**src/rtl/bram_fifo_ctrl.sv**
```systemverilog
// FIFO controller around a dual-port block RAM with a registered read port.
// Reads are issued ahead of demand into a two-entry output buffer (head + skid)
// so the output side can sustain one word per cycle despite the RAM latency.
module bram_fifo_ctrl #(
  parameter int unsigned ADDR_WIDTH = 11,
  parameter int unsigned DATA_WIDTH = 8
) (
  input  logic                  clk,
  input  logic                  reset,
  input  logic                  flush,
  input  logic [DATA_WIDTH-1:0] in_data,
  input  logic                  in_valid,
  output logic                  in_ready,
  output logic [DATA_WIDTH-1:0] out_data,
  output logic                  out_valid,
  input  logic                  out_ready,
  output logic [ADDR_WIDTH+1:0] fill_count,
  output logic                  ram_we,
  output logic [ADDR_WIDTH-1:0] ram_a,
  output logic [DATA_WIDTH-1:0] ram_di,
  output logic [ADDR_WIDTH-1:0] ram_dpra,
  input  logic [DATA_WIDTH-1:0] ram_dpo,
  output logic                  ram_reset
);

  localparam int unsigned PW = ADDR_WIDTH + 1;
  localparam logic [PW-1:0] DEPTH_P = {1'b1, {ADDR_WIDTH{1'b0}}};
  localparam logic [PW-1:0] PTR_ONE = PW'(1);
  localparam logic [ADDR_WIDTH+1:0] FILL_ONE = (ADDR_WIDTH + 2)'(1);

  logic [PW-1:0]         wp_q, wp_d, rp_q, rp_d;
  logic                  pending_q, pending_d;
  logic [DATA_WIDTH-1:0] head_q, head_d, skid_q, skid_d;
  logic                  head_valid_q, head_valid_d;
  logic                  skid_valid_q, skid_valid_d;
  logic [ADDR_WIDTH+1:0] fill_q, fill_d;

  logic [PW-1:0] ram_words;
  logic          push, pop, issue;
  logic [2:0]    demand;

  // Handshake decode and read-ahead decision
  always_comb begin
    ram_words = wp_q - rp_q;
    in_ready  = (ram_words != DEPTH_P) && !flush;
    push      = in_valid && in_ready;
    pop       = head_valid_q && out_ready && !flush;
    // Words already owned by the output side (buffered or in flight); a pop frees one slot.
    demand    = {2'b00, head_valid_q} + {2'b00, skid_valid_q} + {2'b00, pending_q};
    issue     = (ram_words != '0) && !flush && (demand < (3'd2 + {2'b00, pop}));
  end

  // RAM port drive and visible outputs
  always_comb begin
    ram_we     = push;
    ram_a      = wp_q[ADDR_WIDTH-1:0];
    ram_di     = in_data;
    ram_dpra   = rp_q[ADDR_WIDTH-1:0];
    ram_reset  = 1'b0;
    out_data   = head_q;
    out_valid  = head_valid_q;
    fill_count = fill_q;
  end

  // Next-state: pointers, fill count and output buffer routing
  always_comb begin
    wp_d         = wp_q;
    rp_d         = rp_q;
    pending_d    = issue;
    head_d       = head_q;
    head_valid_d = head_valid_q;
    skid_d       = skid_q;
    skid_valid_d = skid_valid_q;
    fill_d       = fill_q;
    if (flush) begin
      wp_d         = '0;
      rp_d         = '0;
      pending_d    = 1'b0;
      head_valid_d = 1'b0;
      skid_valid_d = 1'b0;
      fill_d       = '0;
    end else begin
      if (push) wp_d = wp_q + PTR_ONE;
      if (issue) rp_d = rp_q + PTR_ONE;
      case ({push, pop})
        2'b10:   fill_d = fill_q + FILL_ONE;
        2'b01:   fill_d = fill_q - FILL_ONE;
        default: fill_d = fill_q;
      endcase
      // Skid always drains before the returning RAM word to keep order.
      if (pop) begin
        if (skid_valid_q) begin
          head_d       = skid_q;
          skid_valid_d = pending_q;
          if (pending_q) skid_d = ram_dpo;
        end else if (pending_q) begin
          head_d = ram_dpo;
        end else begin
          head_valid_d = 1'b0;
        end
      end else if (pending_q) begin
        if (!head_valid_q) begin
          head_d       = ram_dpo;
          head_valid_d = 1'b1;
        end else begin
          skid_d       = ram_dpo;
          skid_valid_d = 1'b1;
        end
      end
    end
  end

  // State registers with asynchronous active-low clear
  always_ff @(posedge clk or negedge reset) begin
    if (!reset) begin
      wp_q         <= '0;
      rp_q         <= '0;
      pending_q    <= 1'b0;
      head_q       <= '0;
      head_valid_q <= 1'b0;
      skid_q       <= '0;
      skid_valid_q <= 1'b0;
      fill_q       <= '0;
    end else begin
      wp_q         <= wp_d;
      rp_q         <= rp_d;
      pending_q    <= pending_d;
      head_q       <= head_d;
      head_valid_q <= head_valid_d;
      skid_q       <= skid_d;
      skid_valid_q <= skid_valid_d;
      fill_q       <= fill_d;
    end
  end

endmodule
```
**config.mk**
```make
export PLATFORM = ihp-sg13g2
export DESIGN_NAME = bram_fifo_ctrl
export DESIGN_NICKNAME = d
export VERILOG_FILES = /design/src/rtl/bram_fifo_ctrl.sv
export SDC_FILE = /design/constraint.sdc
export NUM_CORES = 1
export LEC_CHECK = 0
export ABC_AREA = 1
export BUFFER_PORTS_ARGS = -buffer_cell sg13g2_buf_4
export CORE_MARGIN = 24
export CORE_UTILIZATION = 47
export CTS_BUF_LIST = sg13g2_buf_8
export DETAILED_ROUTE_END_ITERATION = 12
export HOLD_SLACK_MARGIN = 0.1
export PLACE_DENSITY = 0.7
export SETUP_SLACK_MARGIN = 0.15
export SKIP_CTS_REPAIR_TIMING = 1
export SYNTH_ARGS = -nofsm -noshare
export SYNTH_HDL_FRONTEND = slang
export SYNTH_SLANG_ARGS = --single-unit
export TNS_END_PERCENT = 1
```
**constraint.sdc**
```tcl
create_clock -name clk -period 4.04 [get_ports clk]
set_input_delay 0.404 -clock clk [delete_from_list [all_inputs] [get_ports clk]]
set_output_delay 0.404 -clock clk [all_outputs]
set_load 0.05 [all_outputs]
```
==> results of run 1 <==
==> state kept, by name (all words and copies together), names as in the netlist <==
name          count
out_valid         1
out_data          8
skid_valid_q      1
pending_q         1
fill_count       13
skid_q            8
wp_q             12
rp_q             12
==> routing by layer <==
| metal | GRT usage | vias up | part of all wire |
|---|---|---|---|
| Metal4 | 0.0001706 | 0 | 0.011 |
| Metal3 | 0.09233 | 28 | 0.44 |
| Metal5 | 0 | - | 0 |
| Metal1 | - | 1640 | - |
| Metal2 | 0.1486 | 1289 | 0.54 |
==> final cells by class <==
cell class,count,area (um^2),area share
tie cells,1,7.258,0.001014
clock buffers,9,212.3,0.02965
multi-input cells,322,2840,0.3966
flip-flops and latches,56,2743,0.3832
inverters,64,355.6,0.04967
repair buffers,80,1002,0.1399
==> through the flow <==
step | setup slack [ns] | instances
after detailed placement | 1.172 | 523
after floorplan | 1.536 | 486
final | 1.137 | 532
after CTS | 1.154 | 532
after global placement | 1.232 | 523
after global routing | 0.7432 | 532
==> cell families (layout without fill, tap and decap cells) <==
family	after synthesis	in the layout	synth area share
other	1	1	0.001158
xor gates and xnor gates	20	20	0.04632
buffers and inverters	107	153	0.1080
DFF	56	56	0.4378
and+or+nand+nor	231	231	0.3020
AOI/OAI and AO/OA	71	71	0.1048
==> report_power, final <==
group          internal (mW)  switching [mW]  total (mW)
clock                  0.164           0.129       0.294
sequential             0.918          0.0541       0.972
combinational          0.182           0.318       0.500
total                   1.26           0.501        1.77
==> worst max-delay path, stage by stage (launching register included) <==
cell,delay [ns]
dfrbpq_1,0.24
inv_1,0.06
nand2_2,0.05
nand2_2,0.06
a21oi_1,0.07
nand2_1,0.06
nand2_1,0.04
nand2_1,0.06
nand2_2,0.04
nand3_1,0.09
nand2_1,0.06
nand2_1,0.06
xor2_1,0.10
nand2_2,0.06
nor2_2,0.09
nand2_2,0.06
nand3_1,0.10
inv_2,0.06
nor2_2,0.14
inv_2,0.11
buf_1,0.15
nand2_1,0.16
inv_1,0.10
nor2_1,0.26
buf_1,0.23
o21ai_1,0.07
a21o_1,0.12
o21ai_1,0.04
==> final timing paths <==
path | startpoint | to | slack, ns
worst max-delay path | wp_q[3] | fill_count[2] | 1.14
worst min-delay path | out_data[5] | out_data[5] | 0.29
worst max register to register | wp_q[3] | fill_count[2] | 1.14
worst min register to register | out_data[5] | out_data[5] | 0.29
max in group asynchronous | reset | skid_q[4] | 2.87
min in group asynchronous | reset | wp_q[7] | 0.41
==> placed cells by master, fill, tap and decap left out <==
cell type and instances:
a21o_1 1, a21oi_1 12, a22oi_1 5, and2_1 5, buf_1 22, buf_4 58, buf_8 9, dfrbpq_1 56
inv_1 60, inv_2 4, nand2_1 94, nand2_2 14, nand2b_1 7, nand3_1 17, nand3b_1 2, nand4_1 2
nor2_1 49, nor2_2 10, nor2b_1 5, nor3_1 25, nor4_1 1, o21ai_1 53, tielo 1, xnor2_1 15
xor2_1 5
==> results.yml, run 1 <==
timing:
  rsz0062_at_grt: "false"
  slew_headroom: 0.8801
  slew_violations: 0
  whs_ns: 0.2883
  fin_crit_sh: 0.7185
  drv_fanout: 0
  layout_min_cycle_time_ns: 2.903
  skew_ns: 0.003403
  clock.fmax_ghz: 0.3445
  tightest_slew_ns: 0.3007
  hold_viol: 0
  finalSetupTns_ns: 0
  setup_violations: 0
grt:
  overflow: 0
  antenna_found_initial: 0
  grt_max_degree: 9
  grtUsageTotal: 0.05876
  first_global_vias: 3029
  grt_pass1_wl_um: 18140
synthesis:
  yosys-top-cells-area: "dfrbpq_1, nand2_1, o21ai_1"
  syn_avg_cell_area_um2: 12.89
  synth-seq-area-share: 0.4378
  ys_ff_latch: 56
  yosysTopAreaCell: "dfrbpq_1"
  synthCells: 486
  synthDistinctLibCells: 25
  synthTopCellsByCount: "nand2_1, inv_1, dfrbpq_1, o21ai_1, nor2_1"
  yosys_warnings: 1
  synth_top_area_share: 0.4378
  synth.most_common_cell: "nand2_1"
  syn_area_mm2: 0.006267
  synth_ff_type: "dfrbpq_1"
  synth_nets: 507
clock_tree:
  clkLatencyLatePin_ns: 0.17
  cts_tree: "done"
  clk_path_buf_depth: 2
  cts-root-buf: "buf_8"
  path_clk_slew_ns: 0.03
  cts.sink_count: 56
  htreeDepth: 3
  cts_buffers: 9
route:
  num_vias: 2957
  drtPass1Iterations: 4
  drtAntennaViolNets: 0
  wl_metal3_um: 4912
  viasPerCell: 5.558
  drc: 0
  drt-metal2-wl_um: 6008
  wl_metal4_um: 121
  totalWireLength_um: 11040
  wl_per_cell_um: 20.76
  drtIter0Drc: 164
critical_path:
  arrival_ns: 2.94
  start_kind: "flop"
  critPathRequiredTime_ns: 4.08
  reg2regPathDepth: 27
  cp_max_fo: 7
  worst_setup_path_end_kind: "flop"
  criticalPathCategory: "flop to flop"
floorplanning:
  ios: 76
  die_w_um: 163.5
  die_h_um: 163.5
  tapCellCount: 0
  rows: 29
  die_area_mm2: 0.02672
  initial_core_util: 0.4963
  core-area_mm2: 0.01263
power_and_ir_drop:
  vdd_ir_drop_max_mv: 2.968
  p_per_area_mw_per_mm2: 246.6
  power_mw: 1.766
  power.leakage_nw: 378.7
placement:
  postPlaceCellArea_mm2: 0.006947
  port-buffer-count: 58
  gp_congestion: 0.5159
  dp_hpwl_um: 8878
outcome:
  outcome: "complete, no violations"
worst_hold_path:
  worstHoldPathCells: 2
  min_path_type: "flop to flop"
finish:
  drive_gt1_frac: 0.1786
  postLayoutCellArea_mm2: 0.007160
  nNetsFinal: 555
  diodes: 0
  area_growth_pct: 14.24
  filler_cell_count: 734
  final_util: 0.5670
job:
  drv_cap: 0
No activity file was read; power rests on OpenSTA's default activity.
==> run 2, diff against run 1 <==
==> constraint.sdc (replaced) <==
create_clock -name clk -period 2.95 [get_ports clk]
set_input_delay 0.295 -clock clk [delete_from_list [all_inputs] [get_ports clk]]
set_output_delay 0.295 -clock clk [all_outputs]
set_load 0.05 [all_outputs]
==> results.yml, run 2 (synthesis results as in run 1) <==
outcome:
  outcome: "complete, no violations"
critical_path:
  criticalPathCategory: "flop to flop"
  cp_slowest_cell: "dfrbpq_2"
  critPathMaxStageDelay_ns: 0.21
  arrival_ns: 2.70
  cp_common_cell: "nand2_2"
  worst_setup_path_end_kind: "flop"
  start_kind: "flop"
  critPathRequiredTime_ns: 3.01
  cp_max_fo: 5
timing:
  hold_viol: 0
  slew_headroom: 0.9052
  skew_ns: 0.002084
  clock.fmax_ghz: 0.3781
  setup_violations: 0
  tightest_slew_ns: 0.2377
  rsz0062_at_grt: "true"
  drv_fanout: 0
  layout_min_cycle_time_ns: 2.645
  fin_crit_sh: 0.8966
  slew_violations: 0
  whs_ns: 0.2916
  finalSetupTns_ns: 0
grt:
  grt_use_metal2: 0.1489
  gr-usage-metal4: 0.0001706
  grt_pass1_wl_um: 18400
  antenna_found_initial: 0
  grt_use_metal3: 0.09431
  grt_max_degree: 9
  grt_busiest_layer: "Metal2"
  overflow: 0
  first_global_vias: 3141
  grtUsageTotal: 0.05940
route:
  drtAntennaViolNets: 0
  totalWireLength_um: 11500
  drtIter0Drc: 180
  viasPerCell: 5.555
  num_vias: 3044
  wl_per_cell_um: 20.99
  drc: 0
  drtPass1Iterations: 4
finish:
  final_common_cell: "nand2_1"
  area_growth_pct: 17.52
  diodes: 0
  largest_register_ffs: 13
  filler_cell_count: 720
  drive_gt1_frac: 0.2226
  layout_common_cells: "nand2_1, inv_1, buf_4"
  layout.cells.non_filler: 548
  nNetsFinal: 571
floorplanning:
  die_h_um: 163.5
  die_area_mm2: 0.02672
  initial_core_util: 0.4963
  rows: 29
  die_w_um: 163.5
  ios: 76
  tapCellCount: 0
  core-area_mm2: 0.01263
power_and_ir_drop:
  power_mw: 2.438
  vdd_ir_drop_max_mv: 7.491
  p_per_area_mw_per_mm2: 331.1
  power.leakage_nw: 366.5
clock_tree:
  cts_tree: "done"
  cts.sink_count: 56
  clk_path_buf_depth: 2
  cts_buffers: 9
  htreeDepth: 3
  path_clk_slew_ns: 0.03
  cts-root-buf: "buf_8"
  clkLatencyLatePin_ns: 0.17
worst_hold_path:
  min_path_type: "flop to flop"
placement:
  dp_hpwl_um: 9138
  port-buffer-count: 58
  placed_cells: 524
  gp_congestion: 0.5167
job:
  drv_cap: 0
-- run 2: final timing paths --
check / from / to / slack [ns] / depth (start not counted)
hold reg to reg: skid_q[1] / skid_q[1] / 0.29 / 2
min in group asynchronous: reset / rp_q[8] / 0.30 / 1
setup reg to reg: rp_q[3] / fill_count[11] / 0.31 / 34
setup / recovery: rp_q[3] / fill_count[11] / 0.31 / 34
max in group asynchronous: reset / skid_q[4] / 1.87 / 4
hold / removal: skid_q[1] / skid_q[1] / 0.29 / 2
-- run 2: layout make-up --
| cell class | count | area (um^2) | area share |
|---|---|---|---|
| inverter | 64 | 359.3 | 0.04878 |
| sequential | 56 | 2758 | 0.3745 |
| multi-input combinational | 322 | 2890 | 0.3925 |
| timing repair buffer | 96 | 1138 | 0.1545 |
| tie | 1 | 7.258 | 0.0009855 |
| clock buffer | 9 | 212.3 | 0.02882 |
-- run 2: routing by layer --
metal	up-vias	routed length, um	part of all wire
Metal5	-	0	0
Metal4	0	240	0.021
Metal3	41	5044	0.44
Metal2	1329	6219	0.54
Metal1	1674	-	-
-- run 2: worst max-delay path: cells and delay by family, from the launching register on --
kind / cells / cell delay (ns)
AND/OR/NAND/NOR: 28 / 1.85
AO/OA/AOI/OAI: 3 / 0.26
flip-flops: 1 / 0.21
buffers and inverters: 2 / 0.10
XOR/XNOR: 1 / 0.10
-- run 2: power by group --
group / switching, mW / internal [mW]
clock network: 0.172 / 0.225
registers: 0.0769 / 1.26
logic: 0.444 / 0.261
total: 0.693 / 1.75
-- run 2: metrics by stage --
step | worst slack (ns) | cell area (um^2) | util
floorplan | 0.4457 | 6267 | -
global placement | 0.2261 | 6956 | 0.5509
detailed placement | 0.1338 | 6956 | 0.5509
CTS | 0.1178 | 7169 | 0.5677
global route | 0.01889 | 7365 | 0.5832
finish | 0.3051 | 7365 | 0.5832
==> run 3, diff against run 2 <==
--- a/config.mk
+++ b/config.mk
@@ -12,7 +12,7 @@
 export CTS_BUF_LIST = sg13g2_buf_8
 export DETAILED_ROUTE_END_ITERATION = 12
 export HOLD_SLACK_MARGIN = 0.1
-export PLACE_DENSITY = 0.7
+export PLACE_DENSITY = 0.73
 export SETUP_SLACK_MARGIN = 0.15
 export SKIP_CTS_REPAIR_TIMING = 1
 export SYNTH_ARGS = -nofsm -noshare
==> constraint.sdc (replaced) <==
create_clock -name clk -period 2.4 [get_ports clk]
set_input_delay 0.24 -clock clk [delete_from_list [all_inputs] [get_ports clk]]
set_output_delay 0.24 -clock clk [all_outputs]
set_load 0.05 [all_outputs]
==> results.yml, run 3 (synthesis results as in run 1) <==
finish:
  area_growth_pct: 25.07
  layout_common_cells: "buf_1, nand2_1, inv_1"
  postLayoutCellArea_mm2: 0.007838
  layout.cells.non_filler: 607
  final_common_cell: "buf_1"
  largest_register_ffs: 13
  nNetsFinal: 623
  filler_cell_count: 707
  drive_gt1_frac: 0.2191
  regArea_mm2: 0.002754
  multiInputGateArea_mm2: 0.002936
  diodes: 0
critical_path:
  worst_setup_path_end_kind: "flop"
  arrival_ns: 2.62
  r2r-start: "wp_q[3]"
  critPathRequiredTime_ns: 2.46
  critPathMaxStageDelay_ns: 0.21
  criticalPathCategory: "flop to flop"
  start_kind: "flop"
  startpoint: "wp_q[3]"
  cp_slowest_cell: "dfrbpq_2"
  cp_common_cell: "nand2_2"
  cp_max_fo: 4
  r2r_end: "fill_count[12]"
  crit_end: "fill_count[12]"
  reg2regPathDepth: 35
  rrSetupSlack_ns: -0.16
floorplanning:
  die_w_um: 163.5
  die_h_um: 163.5
  tapCellCount: 0
  core-area_mm2: 0.01263
  initial_core_util: 0.4963
  rows: 29
  die_area_mm2: 0.02672
  ios: 76
clock_tree:
  cts-root-buf: "buf_8"
  cts.sink_count: 56
  clk_path_buf_depth: 2
  cts_tree: "done"
  path_clk_slew_ns: 0.03
  clkLatencyLatePin_ns: 0.17
  cts_buffers: 9
  htreeDepth: 3
outcome:
  violations: "setup timing"
  outcome: "complete, but fails checks"
grt:
  overflow: 0
  grtUsageTotal: 0.06456
  grt_busiest_layer: "Metal2"
  grt_max_degree: 9
  first_global_vias: 3335
  grt_use_metal2: 0.1660
  gr-usage-metal4: 0
  antenna_found_initial: 0
  grt_pass1_wl_um: 20020
  grt_use_metal3: 0.09947
timing:
  hold_viol: 0
  whs_ns: 0.2603
  skew_ns: 0.002736
  layout_min_cycle_time_ns: 2.565
  fin_crit_sh: 1.069
  tightest_slew_ns: 0.2070
  drv_fanout: 0
  slew_violations: 0
  setup_violations: 4
  clock.fmax_ghz: 0.3899
  rsz0062_at_grt: "true"
  layout_setup_ws_ns: -0.1648
  slew_headroom: 0.9175
  finalSetupTns_ns: -0.4742
route:
  drtAntennaViolNets: 0
  num_vias: 3313
  totalWireLength_um: 12440
  drtPass1Iterations: 4
  viasPerCell: 5.458
  drc: 0
  wl_per_cell_um: 20.49
  drtIter0Drc: 178
power_and_ir_drop:
  power.leakage_nw: 343.0
  p_per_area_mw_per_mm2: 393.3
  pwr-share-seq: 0.531
  power.switching_mw: 0.9012
  comb_power_share: 0.298
  swShare: 0.2924
  pwr-share-clk: 0.171
  vdd_ir_drop_max_mv: 5.073
  intPower_mw: 2.181
placement:
  pre_cts_ws_ns: -0.1370
  placed_cells: 587
  postPlaceCellArea_mm2: 0.007437
  port-buffer-count: 58
  dp_hpwl_um: 10150
  gp_congestion: 0.5071
job:
  drv_cap: 0
worst_hold_path:
  min_path_type: "primary input to flop"
-- run 3: cell types whose count changed in the layout (fill, tap and decap cells not counted), sizes merged --
cell,previous run,this run
inv,64,71
buf,105,157
-- run 3: metal layers --
| layer | vias to the layer above | wire (um) | share of wire |
|---|---|---|---|
| Metal5 | - | 22 | 0.0018 |
| Metal4 | 3 | 406 | 0.033 |
| Metal3 | 77 | 5278 | 0.42 |
| Metal2 | 1446 | 6729 | 0.54 |
| Metal1 | 1787 | - | - |
-- run 3: how the worst min path moves through the flow --
stage	cells past startpoint	slack (ns)	to	start
after global routing	3	0.26	skid_q[1]	ram_dpo[1]
after floorplan	2	0.27	skid_q[0]	skid_q[0]
after CTS	3	0.25	skid_q[6]	ram_dpo[6]
final	3	0.26	skid_q[6]	ram_dpo[6]
after detailed placement	2	0.28	out_data[6]	out_data[6]
after global placement	2	0.28	skid_q[6]	skid_q[6]
-- run 3: power by group through the flow --
stage	sequential, mW	clock, mW	combinational, mW
after CTS	1.64	0.537	0.897
after global routing	1.66	0.572	1.01
final	1.64	0.526	0.919
after floorplan	1.81	0	0.429
after global placement	1.64	0	0.868
after detailed placement	1.65	0	0.893
-- run 3: cell type report --
| class | instances | share of cell area |
|---|---|---|
| Inverter | 64 | 0.04676 |
| Sequential cell | 56 | 0.3514 |
| Clock inverter | 7 | 0.004861 |
| Tie cell | 1 | 0.0009259 |
| Multi-Input combinational cell | 322 | 0.3745 |
| Clock buffer | 9 | 0.02708 |
| Timing Repair Buffer | 148 | 0.1944 |
-- run 3: critical path, delay by kind of cell, from the launching register on --
kind,cells,cell delay [ns]
AND/OR/NAND/NOR,31,2.01
AO/OA/AOI/OAI,1,0.07
flip-flops,1,0.21
buffers and inverters,3,0.15
-- run 3: metrics by stage --
stage                       util  power (mW)
final                     0.6207       3.082
after global routing      0.6207       3.236
after CTS                 0.6088       3.074
after detailed placement  0.5889       2.545
after global placement    0.5889       2.512
after floorplan                -       2.238
